[src/rtl/vai_pkg.sv]
// Shared VAI definitions: CCI-P Tx request structs, sub-AFU id (vmid) placement
// in mdata, and the default per-sub-AFU address window.
package vai_pkg;

    localparam int VAI_NUM_SUB_AFUS = 8;
    localparam int VAI_VMID_WIDTH   = 3;
    localparam int VAI_VMID_MSB     = 15;
    localparam int VAI_VMID_LSB     = 16 - VAI_VMID_WIDTH;
    localparam int VAI_WINDOW_LOG2  = 26;

    typedef logic [41:0]                 t_ccip_clAddr;
    typedef logic [15:0]                 t_ccip_mdata;
    typedef logic [511:0]                t_ccip_clData;
    typedef logic [VAI_VMID_WIDTH-1:0]   t_vmid;

    typedef enum logic [3:0] {
        eREQ_RDLINE_I = 4'h0,
        eREQ_RDLINE_S = 4'h1
    } t_ccip_c0_req;

    typedef enum logic [3:0] {
        eREQ_WRLINE_I = 4'h0,
        eREQ_WRLINE_M = 4'h1,
        eREQ_WRPUSH_I = 4'h2,
        eREQ_WRFENCE  = 4'h4,
        eREQ_INTR     = 4'h6
    } t_ccip_c1_req;

    typedef struct packed {
        logic [1:0]   vc_sel;
        logic [1:0]   rsvd1;
        logic [1:0]   cl_len;
        t_ccip_c0_req req_type;
        logic [5:0]   rsvd0;
        t_ccip_clAddr address;
        t_ccip_mdata  mdata;
    } t_ccip_c0_ReqMemHdr;

    typedef struct packed {
        logic [5:0]   rsvd2;
        logic [1:0]   vc_sel;
        logic         sop;
        logic         rsvd1;
        logic [1:0]   cl_len;
        t_ccip_c1_req req_type;
        logic [5:0]   rsvd0;
        t_ccip_clAddr address;
        t_ccip_mdata  mdata;
    } t_ccip_c1_ReqMemHdr;

    typedef struct packed {
        t_ccip_c0_ReqMemHdr hdr;
        logic               valid;
    } t_if_ccip_c0_Tx;

    typedef struct packed {
        t_ccip_c1_ReqMemHdr hdr;
        t_ccip_clData       data;
        logic               valid;
    } t_if_ccip_c1_Tx;

    function automatic t_vmid vmid_of(t_ccip_mdata m);
        return m[VAI_VMID_MSB:VAI_VMID_LSB];
    endfunction

endpackage

[src/rtl/vai_tx_addr_translator_lane.sv]
// One Tx channel of the translator: T1 capture + window/reset check, T2 offset
// add and suppress. HAS_SOP enables the per-burst drop latch (c1 only).
module vai_xlate_lane #(
    parameter int PAYLOAD_W    = 64,
    parameter int NUM_SUB_AFUS = 8,
    parameter int VMID_WIDTH   = 3,
    parameter int WINDOW_LOG2  = 26,
    parameter bit HAS_SOP      = 1'b0
) (
    input  logic                              clk,
    input  logic                              rst_n,
    input  logic                              valid_i,
    input  logic [PAYLOAD_W-1:0]              payload_i,
    input  logic [41:0]                       addr_i,
    input  logic [VMID_WIDTH-1:0]             vmid_i,
    input  logic                              sop_i,
    input  logic                              fence_i,
    input  logic [NUM_SUB_AFUS-1:0][41:0]     offset_i,
    input  logic [NUM_SUB_AFUS-1:0]           in_reset_i,
    output logic                              valid_o,
    output logic [PAYLOAD_W-1:0]              payload_o,
    output logic [41:0]                       addr_o,
    output logic                              drop_rst_o,
    output logic                              drop_oow_o,
    output logic [VMID_WIDTH-1:0]             vmid_o
);

    logic                  v1_q, hi1_q, first1_q, fence1_q;
    logic [PAYLOAD_W-1:0]  pl1_q;
    logic [41:0]           addr1_q;
    logic [VMID_WIDTH-1:0] vmid1_q;
    logic                  lat_rst_q, lat_oow_q;
    logic                  v2_q;
    logic [PAYLOAD_W-1:0]  pl2_q;
    logic [41:0]           addr2_q;

    logic        id_ok, rst_hit, new_oow, drop_rst, drop_oow;
    logic [41:0] off, addr_d;

    always_ff @(posedge clk or negedge rst_n) begin
        if (!rst_n) begin
            v1_q     <= 1'b0;
            pl1_q    <= '0;
            addr1_q  <= '0;
            vmid1_q  <= '0;
            hi1_q    <= 1'b0;
            first1_q <= 1'b0;
            fence1_q <= 1'b0;
        end else begin
            v1_q     <= valid_i;
            pl1_q    <= payload_i;
            addr1_q  <= addr_i;
            vmid1_q  <= vmid_i;
            hi1_q    <= |addr_i[41:WINDOW_LOG2];
            // Fences never join a burst, so they always take a fresh decision.
            first1_q <= !HAS_SOP || sop_i || fence_i;
            fence1_q <= fence_i;
        end
    end

    always_comb begin
        id_ok    = (32'(vmid1_q) < NUM_SUB_AFUS);
        rst_hit  = id_ok && in_reset_i[vmid1_q];
        new_oow  = !rst_hit && (!id_ok || hi1_q) && !fence1_q;
        drop_rst = first1_q ? rst_hit : lat_rst_q;
        drop_oow = first1_q ? new_oow : lat_oow_q;
        off      = id_ok ? offset_i[vmid1_q] : '0;
        addr_d   = fence1_q ? addr1_q : addr1_q + off;
    end

    assign drop_rst_o = v1_q && drop_rst;
    assign drop_oow_o = v1_q && drop_oow;
    assign vmid_o     = vmid1_q;

    always_ff @(posedge clk or negedge rst_n) begin
        if (!rst_n) begin
            lat_rst_q <= 1'b0;
            lat_oow_q <= 1'b0;
        end else if (v1_q && first1_q && !fence1_q) begin
            lat_rst_q <= rst_hit;
            lat_oow_q <= new_oow;
        end
    end

    always_ff @(posedge clk or negedge rst_n) begin
        if (!rst_n) begin
            v2_q    <= 1'b0;
            pl2_q   <= '0;
            addr2_q <= '0;
        end else begin
            v2_q    <= v1_q && !drop_rst && !drop_oow;
            pl2_q   <= pl1_q;
            addr2_q <= addr_d;
        end
    end

    assign valid_o   = v2_q;
    assign payload_o = pl2_q;
    assign addr_o    = addr2_q;

endmodule

[src/rtl/vai_tx_addr_translator.sv]
// Per-sub-AFU Tx address translation and guard between the nested mux and vai_mgr.
// Two lanes (c0, c1) plus the shared violation flags and saturating drop counter.
module vai_tx_addr_translator
    import vai_pkg::*;
#(
    parameter int NUM_SUB_AFUS = VAI_NUM_SUB_AFUS,
    parameter int VMID_WIDTH   = VAI_VMID_WIDTH,
    parameter int WINDOW_LOG2  = VAI_WINDOW_LOG2,
    parameter int CNT_WIDTH    = 32
) (
    input  logic                           Clk,
    input  logic                           Resetb,
    input  t_if_ccip_c0_Tx                 in_c0,
    input  t_if_ccip_c1_Tx                 in_c1,
    input  logic [NUM_SUB_AFUS-1:0][63:0]  offset_array,
    input  logic [63:0]                    sub_afu_reset,
    output t_if_ccip_c0_Tx                 out_c0,
    output t_if_ccip_c1_Tx                 out_c1,
    output logic [NUM_SUB_AFUS-1:0]        violation_vec,
    output logic [CNT_WIDTH-1:0]           drop_count
);

    localparam int C0_W = $bits(t_if_ccip_c0_Tx);
    localparam int C1_W = $bits(t_if_ccip_c1_Tx);

    logic [NUM_SUB_AFUS-1:0][41:0] cl_off;
    logic [21:0]                   unused_off_hi;
    logic                          unused_rst_hi;

    always_comb begin
        unused_off_hi = '0;
        for (int i = 0; i < NUM_SUB_AFUS; i++) begin
            cl_off[i]     = offset_array[i][41:0];
            unused_off_hi = unused_off_hi ^ offset_array[i][63:42];
        end
    end
    assign unused_rst_hi = ^sub_afu_reset[63:NUM_SUB_AFUS];

    logic [C0_W-1:0]       c0_pl;
    logic [C1_W-1:0]       c1_pl;
    logic [41:0]           c0_addr, c1_addr;
    logic                  c0_v, c1_v;
    logic                  c0_drst, c0_doow, c1_drst, c1_doow;
    logic [VMID_WIDTH-1:0] c0_vmid, c1_vmid;

    vai_xlate_lane #(
        .PAYLOAD_W(C0_W), .NUM_SUB_AFUS(NUM_SUB_AFUS), .VMID_WIDTH(VMID_WIDTH),
        .WINDOW_LOG2(WINDOW_LOG2), .HAS_SOP(1'b0)
    ) u_lane_c0 (
        .clk        (Clk),
        .rst_n      (Resetb),
        .valid_i    (in_c0.valid),
        .payload_i  (in_c0),
        .addr_i     (in_c0.hdr.address),
        .vmid_i     (in_c0.hdr.mdata[15 -: VMID_WIDTH]),
        .sop_i      (1'b0),
        .fence_i    (1'b0),
        .offset_i   (cl_off),
        .in_reset_i (sub_afu_reset[NUM_SUB_AFUS-1:0]),
        .valid_o    (c0_v),
        .payload_o  (c0_pl),
        .addr_o     (c0_addr),
        .drop_rst_o (c0_drst),
        .drop_oow_o (c0_doow),
        .vmid_o     (c0_vmid)
    );

    vai_xlate_lane #(
        .PAYLOAD_W(C1_W), .NUM_SUB_AFUS(NUM_SUB_AFUS), .VMID_WIDTH(VMID_WIDTH),
        .WINDOW_LOG2(WINDOW_LOG2), .HAS_SOP(1'b1)
    ) u_lane_c1 (
        .clk        (Clk),
        .rst_n      (Resetb),
        .valid_i    (in_c1.valid),
        .payload_i  (in_c1),
        .addr_i     (in_c1.hdr.address),
        .vmid_i     (in_c1.hdr.mdata[15 -: VMID_WIDTH]),
        .sop_i      (in_c1.hdr.sop),
        .fence_i    (in_c1.hdr.req_type == eREQ_WRFENCE),
        .offset_i   (cl_off),
        .in_reset_i (sub_afu_reset[NUM_SUB_AFUS-1:0]),
        .valid_o    (c1_v),
        .payload_o  (c1_pl),
        .addr_o     (c1_addr),
        .drop_rst_o (c1_drst),
        .drop_oow_o (c1_doow),
        .vmid_o     (c1_vmid)
    );

    always_comb begin
        out_c0             = t_if_ccip_c0_Tx'(c0_pl);
        out_c0.hdr.address = c0_addr;
        out_c0.valid       = c0_v;
        out_c1             = t_if_ccip_c1_Tx'(c1_pl);
        out_c1.hdr.address = c1_addr;
        out_c1.valid       = c1_v;
    end

    logic [NUM_SUB_AFUS-1:0] viol_d, viol_q;
    logic [CNT_WIDTH-1:0]    cnt_d, cnt_q;
    logic [1:0]              inc;
    logic [CNT_WIDTH:0]      sum;

    // Sub-AFU reset wins over a violation raised in the same cycle.
    always_comb begin
        viol_d = viol_q;
        for (int i = 0; i < NUM_SUB_AFUS; i++) begin
            if ((c0_doow && 32'(c0_vmid) == i) || (c1_doow && 32'(c1_vmid) == i))
                viol_d[i] = 1'b1;
            if (sub_afu_reset[i])
                viol_d[i] = 1'b0;
        end
        inc   = {1'b0, c0_drst | c0_doow} + {1'b0, c1_drst | c1_doow};
        sum   = {1'b0, cnt_q} + (CNT_WIDTH + 1)'(inc);
        cnt_d = sum[CNT_WIDTH] ? '1 : sum[CNT_WIDTH-1:0];
    end

    always_ff @(posedge Clk or negedge Resetb) begin
        if (!Resetb) begin
            viol_q <= '0;
            cnt_q  <= '0;
        end else begin
            viol_q <= viol_d;
            cnt_q  <= cnt_d;
        end
    end

    assign violation_vec = viol_q;
    assign drop_count    = cnt_q;

endmodule
[config.mk]
export PLATFORM = asap7
export DESIGN_NAME = vai_tx_addr_translator
export DESIGN_NICKNAME = d
export VERILOG_FILES = /design/src/rtl/vai_pkg.sv /design/src/rtl/vai_tx_addr_translator_lane.sv /design/src/rtl/vai_tx_addr_translator.sv
export SDC_FILE = /design/constraint.sdc
export NUM_CORES = 1
export LEC_CHECK = 0
export ABC_CLOCK_PERIOD_IN_PS = 1297
export BUFFER_PORTS_ARGS = -buffer_cell BUFx2_ASAP7_75t_R
export CELL_PAD_IN_SITES_DETAIL_PLACEMENT = 1
export CELL_PAD_IN_SITES_GLOBAL_PLACEMENT = 2
export CORE_AREA = 1 1 65.5 65.7
export CORNER = TC
export DETAILED_ROUTE_END_ITERATION = 10
export DIE_AREA = 0 0 66.5 66.7
export GPL_TIMING_DRIVEN = 0
export PLACE_DENSITY_LB_ADDON = 0.3
export SYNTH_ARGS = -nofsm -noshare
export SYNTH_HDL_FRONTEND = slang
export SYNTH_SLANG_ARGS = --single-unit
[constraint.sdc]
# times in ps, capacitances in fF
create_clock -name Clk -period 1297 [get_ports Clk]
set_clock_uncertainty 15 [all_clocks]
set_input_delay 129.7 -clock Clk [delete_from_list [all_inputs] [get_ports Clk]]
set_output_delay 129.7 -clock Clk [all_outputs]
set_load 2 [all_outputs]
==> results of run 1 <==
-- critical path: cells and delay by family, from the launching register on --
kind / cells / cell delay (ps)
flops: 1 / 62
simple gates: 13 / 520
buf+inv: 6 / 248
compound gates: 3 / 84
fa+ha+maj: 1 / 52
xor+xnor: 1 / 26
-- worst paths after layout --
path	from	to
setup / recovery	u_lane_c0.pl1_q[15]	drop_count[30]
hold / removal	u_lane_c1.pl1_q[493]	u_lane_c1.payload_o[493]
setup reg to reg	u_lane_c0.pl1_q[15]	drop_count[30]
hold reg to reg	u_lane_c1.pl1_q[493]	u_lane_c1.payload_o[493]
max in group asynchronous	Resetb	u_lane_c1.pl1_q[485]
min in group asynchronous	Resetb	violation_vec[4]
-- cell families (layout without fill, tap and decap cells) --
family / count (synthesis) / count (layout)
adders and majority gates: 83 / 83
DFF: 1385 / 1385
xor gates and xnor gates: 148 / 148
buffers and inverters: 1559 / 5156
AOI/OAI and AO/OA: 822 / 822
other: 1 / 1386
and+or+nand+nor: 894 / 894
-- where the power goes --
part	leakage [nW]	switching [W]	total [W]	internal (W)
clock	75.6	0.000503	0.00128	0.000774
sequential	250	0.0000396	0.00115	0.00111
combinational	463	0.000384	0.000725	0.000340
total	788	0.000927	0.00315	0.00222
-- metrics by stage --
stage | total power (W) | std cells | utilization [%] | setup TNS, ps | cell area [um2]
3_3_place_gp | 0.00186 | 8717 | 24.7 | -2178750 | 1030
6_report | 0.00315 | 10600 | 29.1 | 0 | 1210
3_5_place_dp | 0.00181 | 8735 | 24.9 | 0 | 1040
2_1_floorplan | 0.00154 | 6277 | - | 0 | 881
5_1_grt | 0.00325 | 10600 | 29.1 | 0 | 1210
4_1_cts | 0.00318 | 10600 | 29.1 | 0 | 1210
-- registers in the layout, summed over array words and instances, names as in the netlist --
signal               cells
drop_count              32
u_lane_c1.hi1_q          1
u_lane_c1.pl1_q        593
u_lane_c0.addr_o        42
u_lane_c0.valid_o        1
u_lane_c0.payload_o     32
u_lane_c0.lat_oow_q      1
u_lane_c0.hi1_q          1
u_lane_c0.lat_rst_q      1
u_lane_c1.lat_rst_q      1
u_lane_c1.fence1_q       1
u_lane_c1.payload_o    550
u_lane_c1.lat_oow_q      1
u_lane_c1.first1_q       1
u_lane_c0.pl1_q         75
u_lane_c0.first1_q       1
u_lane_c1.addr_o        42
violation_vec            8
u_lane_c1.valid_o        1
-- layer usage --
metal	vias to the layer above	global-route usage [%]	routed length [um]
M2	39900	20.0	13000
M5	24	5.78	3710
M6	6	0.00276	18
M7	-	0.0615	28
M4	1235	6.80	5960
M1	23500	-	-
M3	5280	20.3	18100
-- what timing repair did --
action | in CTS | in global routing
hold buffers | 1702 | 0
endpoints found under the hold margin | 710 | 0
setup buffers | 0 | 0
-- layout by cell type, fill, tap and decap left out, drive strengths merged, types with 34 or more instances in the layout --
cell / Yosys / layout
NAND2: 169 / 169
BUF: 136 / 3700
AOI221: 51 / 51
AO221: 67 / 67
OA21: 136 / 136
MAJ: 80 / 80
NOR2: 57 / 57
OR3: 125 / 125
OR2: 153 / 153
OR4: 83 / 83
AND2: 191 / 191
XOR2: 37 / 37
DFFASRHQN: 1385 / 1385
INV: 1423 / 1447
OA31: 34 / 34
OAI21: 54 / 54
AO21: 215 / 215
OA211: 126 / 126
AND3: 52 / 52
TIEHI: 1 / 1386
XNOR2: 111 / 111
-- cell type report --
class                           count  area, um2
Tie cell                         1386       60.6
Tap cell                          719       21.0
Inverter                         1423       62.2
Clock inverter                     33       5.61
Timing Repair Buffer             3441        258
Fill cell                       22600       2950
Buffer                            136       10.0
Sequential cell                  1385        525
Multi-Input combinational cell   1947        223
Clock buffer                      123       44.0
==> results.tsv, run 1 <==
metric	value	unit
gp_congestion	0.635	
max_freq	961	MHz
ys_top_cells_by_area	DFFASRHQNx1 (64%), INVx1 (7.6%), AO21x1 (2.3%)	
status	finished, final reports clean	
synth_xor_area_share	2.90	%
cap_violations	0	
worstPathCellList	BUFx2 > BUFx2 > BUFx2 > BUFx2 > BUFx2 > AND2x2 > AO21x1 > AO21x1 > NAND2x1 > AO32x1 > NOR2x1 > FAx1 > OR5x1 > OR4x1 > OR3x1 > OR2x2 > OR4x1 > OR2x2 > BUFx6f > OR3x1 > OR3x1 > OR3x1 > XNOR2x1 > OR2x2	
drv_slew	0	
numClockSinks	1385	
reg2reg_depth	24	
hold_class	flop to flop	
vdd_drop_max	1.55	mV
dieArea	4440	um2
yosysMostFrequentCell	INVx1	
core	4160	um2
worstSetupPathType	flop to flop	
p_per_area	2610	nW/um2
grt_max_degree	104	
synth.cell_area	820	um2
routedWlPerCell	3.85	um
setup_viol	0	
rsz0062_at_grt	false	
die_w	66.5	um
synthArstFlopShare	100	%
row_count	239	
io_buffers	1721	
grt_usage	10.7	%
cp-end-kind	flop	
critPathLaunchType	flop	
syn_inst	4892	
grt_pass1_wl	53.1	mm
fp.dieH	66.7	um
path_common_cell	BUFx2	
vias	70000	
power_leakage	788	nW
cts_tree	built	
syn_area_per_cell	0.168	um2
pin_count	1954	
synth_fa_ha_area_share	1.35	%
cts_inserted_buffers	90	
yosys.area_share.simple	10.1	%
fin_crit	1041	ps
synth_comb_area_leader	compound AO/OA/AOI/OAI gates	
cp.arrival	1140	ps
final_net_count	11100	
synth_cell_types	43	
path_max_fanout	10	
root_buffer	BUFx16f	
area_delta_synth_final	47.4	%
first_iter_violations	1427	
clockBufferDepth	4	
synth_top_area_share	64.0	%
finalCritPeriodShare	80.2	%
clkLatencyLatePin	128	ps
clkTransAtPathRegs	18	ps
fin_hold_ws	17.2	ps
r2r_slack	256	ps
synth-compound-area-share	12.9	%
initial_utilization	19.7	%
synth_largest_area_cell	DFFASRHQNx1	
tightest_slew	270	ps
cp_slowest_stage_delay	68	ps
first_pass_iters	6	
dp_hpwl	33.6	mm
hold_viol	0	
setup_ws	256	ps
postRouteAntennaNets	0	
synth_seq_cells	1385	
grt_overflow	0	
grt_pass1_vias	65000	
slew_headroom	15.7	%
ctsResizeCount	0	
num_antenna_cells	0	
synth.yosys.seq_area_share	64.0	%
final_layout_size_suffix_gt1_share	47.2	%
ys_warn_count	1	
whs_path_depth	1	
synth_flop_cell	DFFASRHQNx1	
pre_cts_ws	259	ps
cpMaxStageDelayCell	OR5x1	
synth_common_cells	INVx1 (1423), DFFASRHQNx1 (1385), AO21x1 (215)	
drc	0	
via_per_inst	6.61	
wl	40.8	mm
required	1396	ps
cts.htree.levels	3	
Power figures use the tool's default switching activity.
==> inputs of run 2 (changes only) <==
Settings changed: ABC_CLOCK_PERIOD_IN_PS 1297 to 1070, CORE_AREA 1 1 65.5 65.7 to 1 1 66.2 66.4, DIE_AREA 0 0 66.5 66.7 to 0 0 67.2 67.4.
Clock period 1297 ps to 1070 ps, I/O delays scaled along.
==> run 2 against run 1 <==
Against the previous run:
- non-clock buffer count is 499 higher
- critical path depth stayed put
- worst setup slack worse by 220 ps
- clock power is 22% higher
- sequential share of layout area is 1.3 points lower
- global-route usage is 0.096 points lower
- critical path type unchanged
- largest cell class unchanged
- highest routed layer unchanged
==> results.tsv, run 2 (synthesized netlist as in run 1, its figures left out) <==
metric	value	unit	change
io_buffers	1721		unchanged
layout_common_cells	BUFx2 (4061), INVx1 (1423), TIEHIx1 (1386)		was BUFx2 (3561), INVx1 (1423), TIEHIx1 (1386)
whs_path_depth	3		was 1
pin_count	1954		unchanged
status	finished, final reports clean		unchanged
hold_end	u_lane_c1.pl1_q[537]		was u_lane_c1.payload_o[493]
cp_slowest_stage_delay	67	ps	was 68 ps
pre_cts_ws	33.4	ps	was 259 ps
hold_class	input pin to flop		was flop to flop
first_iter_violations	1706		was 1427
postRouteAntennaNets	0		unchanged
grt_usage	10.6	%	was 10.7%
largest_register_ff_count	593		unchanged
final_net_count	11600		was 11100
path_common_cell	BUFx2		unchanged
worstSetupPathType	flop to flop		unchanged
fp.dieH	67.4	um	was 66.7 um
min_from	in_c1[537]		was u_lane_c1.pl1_q[493]
p_per_area	3100	nW/um2	was 2610 nW/um2
final-instance-count-excl-fill	11100		was 10600
startpoint	u_lane_c0.pl1_q[15]		unchanged
rsz0062_at_grt	false		unchanged
numClockSinks	1385		unchanged
grt_pass1_wl	53.6	mm	was 53.1 mm
routedWlPerCell	3.82	um	was 3.85 um
place_inst	8740		was 8735
fillers	23100		was 22600
num_antenna_cells	0		unchanged
clkLatencyLatePin	129	ps	was 128 ps
worstPathCellList	BUFx2 > BUFx2 > BUFx2 > BUFx2 > BUFx2 > AND2x2 > AO21x1 > AO21x1 > NAND2x1 > AO32x1 > NOR2x1 > FAx1 > OR5x1 > OR4x1 > OR3x1 > OR2x2 > OR4x1 > OR2x2 > BUFx6f > OR3x1 > OR3x1 > OR3x1 > XNOR2x1 > OR2x2		unchanged
area_delta_synth_final	51.9	%	was 47.4%
required	1172	ps	was 1396 ps
cts_inserted_buffers	91		was 90
initial_utilization	19.4	%	was 19.7%
first_pass_iters	5		was 6
internal-power	0.00271	W	was 0.00222 W
critPathLaunchType	flop		unchanged
dp_hpwl	33.8	mm	was 33.6 mm
final_common_cell	BUFx2		unchanged
largest-register	u_lane_c1.pl1_q		unchanged
gp_congestion	0.631		was 0.635
cts_tree	built		unchanged
timing.rr.end	drop_count[30]		unchanged
reg2reg_depth	24		unchanged
row_count	241		was 239
grt_max_degree	103		was 104
wl	42.4	mm	was 40.8 mm
die_w	67.2	um	was 66.5 um
combPwrFrac	23.7	%	was 23.0%
drv_slew	0		unchanged
fin_crit	1035	ps	was 1041 ps
crit-reg2reg-launch	u_lane_c0.pl1_q[15]		unchanged
finalCritPeriodShare	96.7	%	was 80.2%
clkTransAtPathRegs	16	ps	was 18 ps
clockBufferDepth	4		unchanged
slew_headroom	16.9	%	was 15.7%
vias	73300		was 70000
final_layout_size_suffix_gt1_share	49.8	%	was 47.2%
root_buffer	BUFx16f		unchanged
path_max_fanout	10		unchanged
via_per_inst	6.60		was 6.61
final.setup.tns	0	ps	unchanged
power.share.sequential	36.0	%	was 36.4%
max_freq	966	MHz	was 961 MHz
grt_overflow	0		unchanged
dieArea	4530	um2	was 4440 um2
power_leakage	822	nW	was 788 nW
vdd_drop_max	2.24	mV	was 1.55 mV
switching_share	29.8	%	was 29.4%
grt_pass1_vias	65100		was 65000
cp.arrival	1136	ps	was 1140 ps
drc	0		unchanged
setup_ws	35.2	ps	was 256 ps
cts.htree.levels	3		unchanged
cap_violations	0		unchanged
setup_viol	0		unchanged
pwr-share-clk	40.3	%	was 40.5%
cp-end-kind	flop		unchanged
p_sw	0.00115	W	was 0.000927 W
hold_viol	0		unchanged
r2r_slack	35	ps	was 256 ps
tightest_slew	266	ps	was 270 ps
cpMaxStageDelayCell	OR5x1		unchanged
core	4240	um2	was 4160 um2
## run 2: cell types whose count changed in the layout (fill, tap and decap cells not counted), sizes merged
| cell | delta |
|---|---|
| BUF | +495 |
| CKINVDC | +1 |
| INV | +9 |
## run 2: power groups by stage
| stage | combinational [W] | sequential, W | clock, W |
|---|---|---|---|
| floorplan | 0.000458 | 0.00141 | 0 |
| global placement | 0.000761 | 0.00149 | 0 |
| detailed placement | 0.000772 | 0.00142 | 0 |
| CTS | 0.000891 | 0.00139 | 0.00158 |
| global route | 0.000962 | 0.00139 | 0.00163 |
| finish | 0.000916 | 0.00139 | 0.00156 |
## run 2: per-layer routing
layer	GRT usage [%]	wire length (um)	up-vias
M7	0	15	-
M6	0.115	56	8
M5	5.90	3720	34
M4	6.80	6100	1342
M3	20.1	19200	5794
M2	19.7	13300	41600
M1	-	-	24500
## run 2: critical path: cells and delay by family, from the launching register on
kind | cells | cell delay [ps]
simple gates | 13 | 519
buf+inv | 6 | 254
compound gates | 3 | 86
flops | 1 | 54
fa+ha+maj | 1 | 46
xor+xnor | 1 | 26
## run 2: area by class of cell
cell class	count	area [um2]	share of cell area [%]
flip-flops and latches	1385	525	42.2
multi-input cells	1947	223	17.9
clock inverters	43	6.60	0.530
clock buffers	119	43.4	3.48
tie cells	1386	60.6	4.87
repair buffers	3940	294	23.6
plain buffers	136	10.0	0.804
inverters	1423	62.2	5.00
well taps	725	21.1	1.70
## run 2: through the flow
stage          hold slack (ps)  util (%)  power (W)  area (um2)
3_5_place_dp              32.1      24.4    0.00219        1030
3_3_place_gp              31.6      24.2    0.00225        1030
5_1_grt                  0.171      29.4    0.00399        1250
6_report                  7.78      29.4    0.00386        1250
4_1_cts                  -26.9      28.7    0.00386        1210
2_1_floorplan             31.6         -    0.00186         881
## run 2: worst max-delay path by stage
stage,endpoint,depth (start not counted)
floorplan,drop_count[30],24
global placement,u_lane_c1.pl1_q[504],1
detailed placement,drop_count[30],24
CTS,drop_count[30],24
global route,drop_count[30],24
finish,drop_count[30],24
## run 2: repair_timing
action | 4_1_cts | 5_1_grt
hold endpoints to repair | 742 | 420
endpoints found under the setup margin | 0 | 1
setup buffers | 0 | 0
hold buffers | 1782 | 420
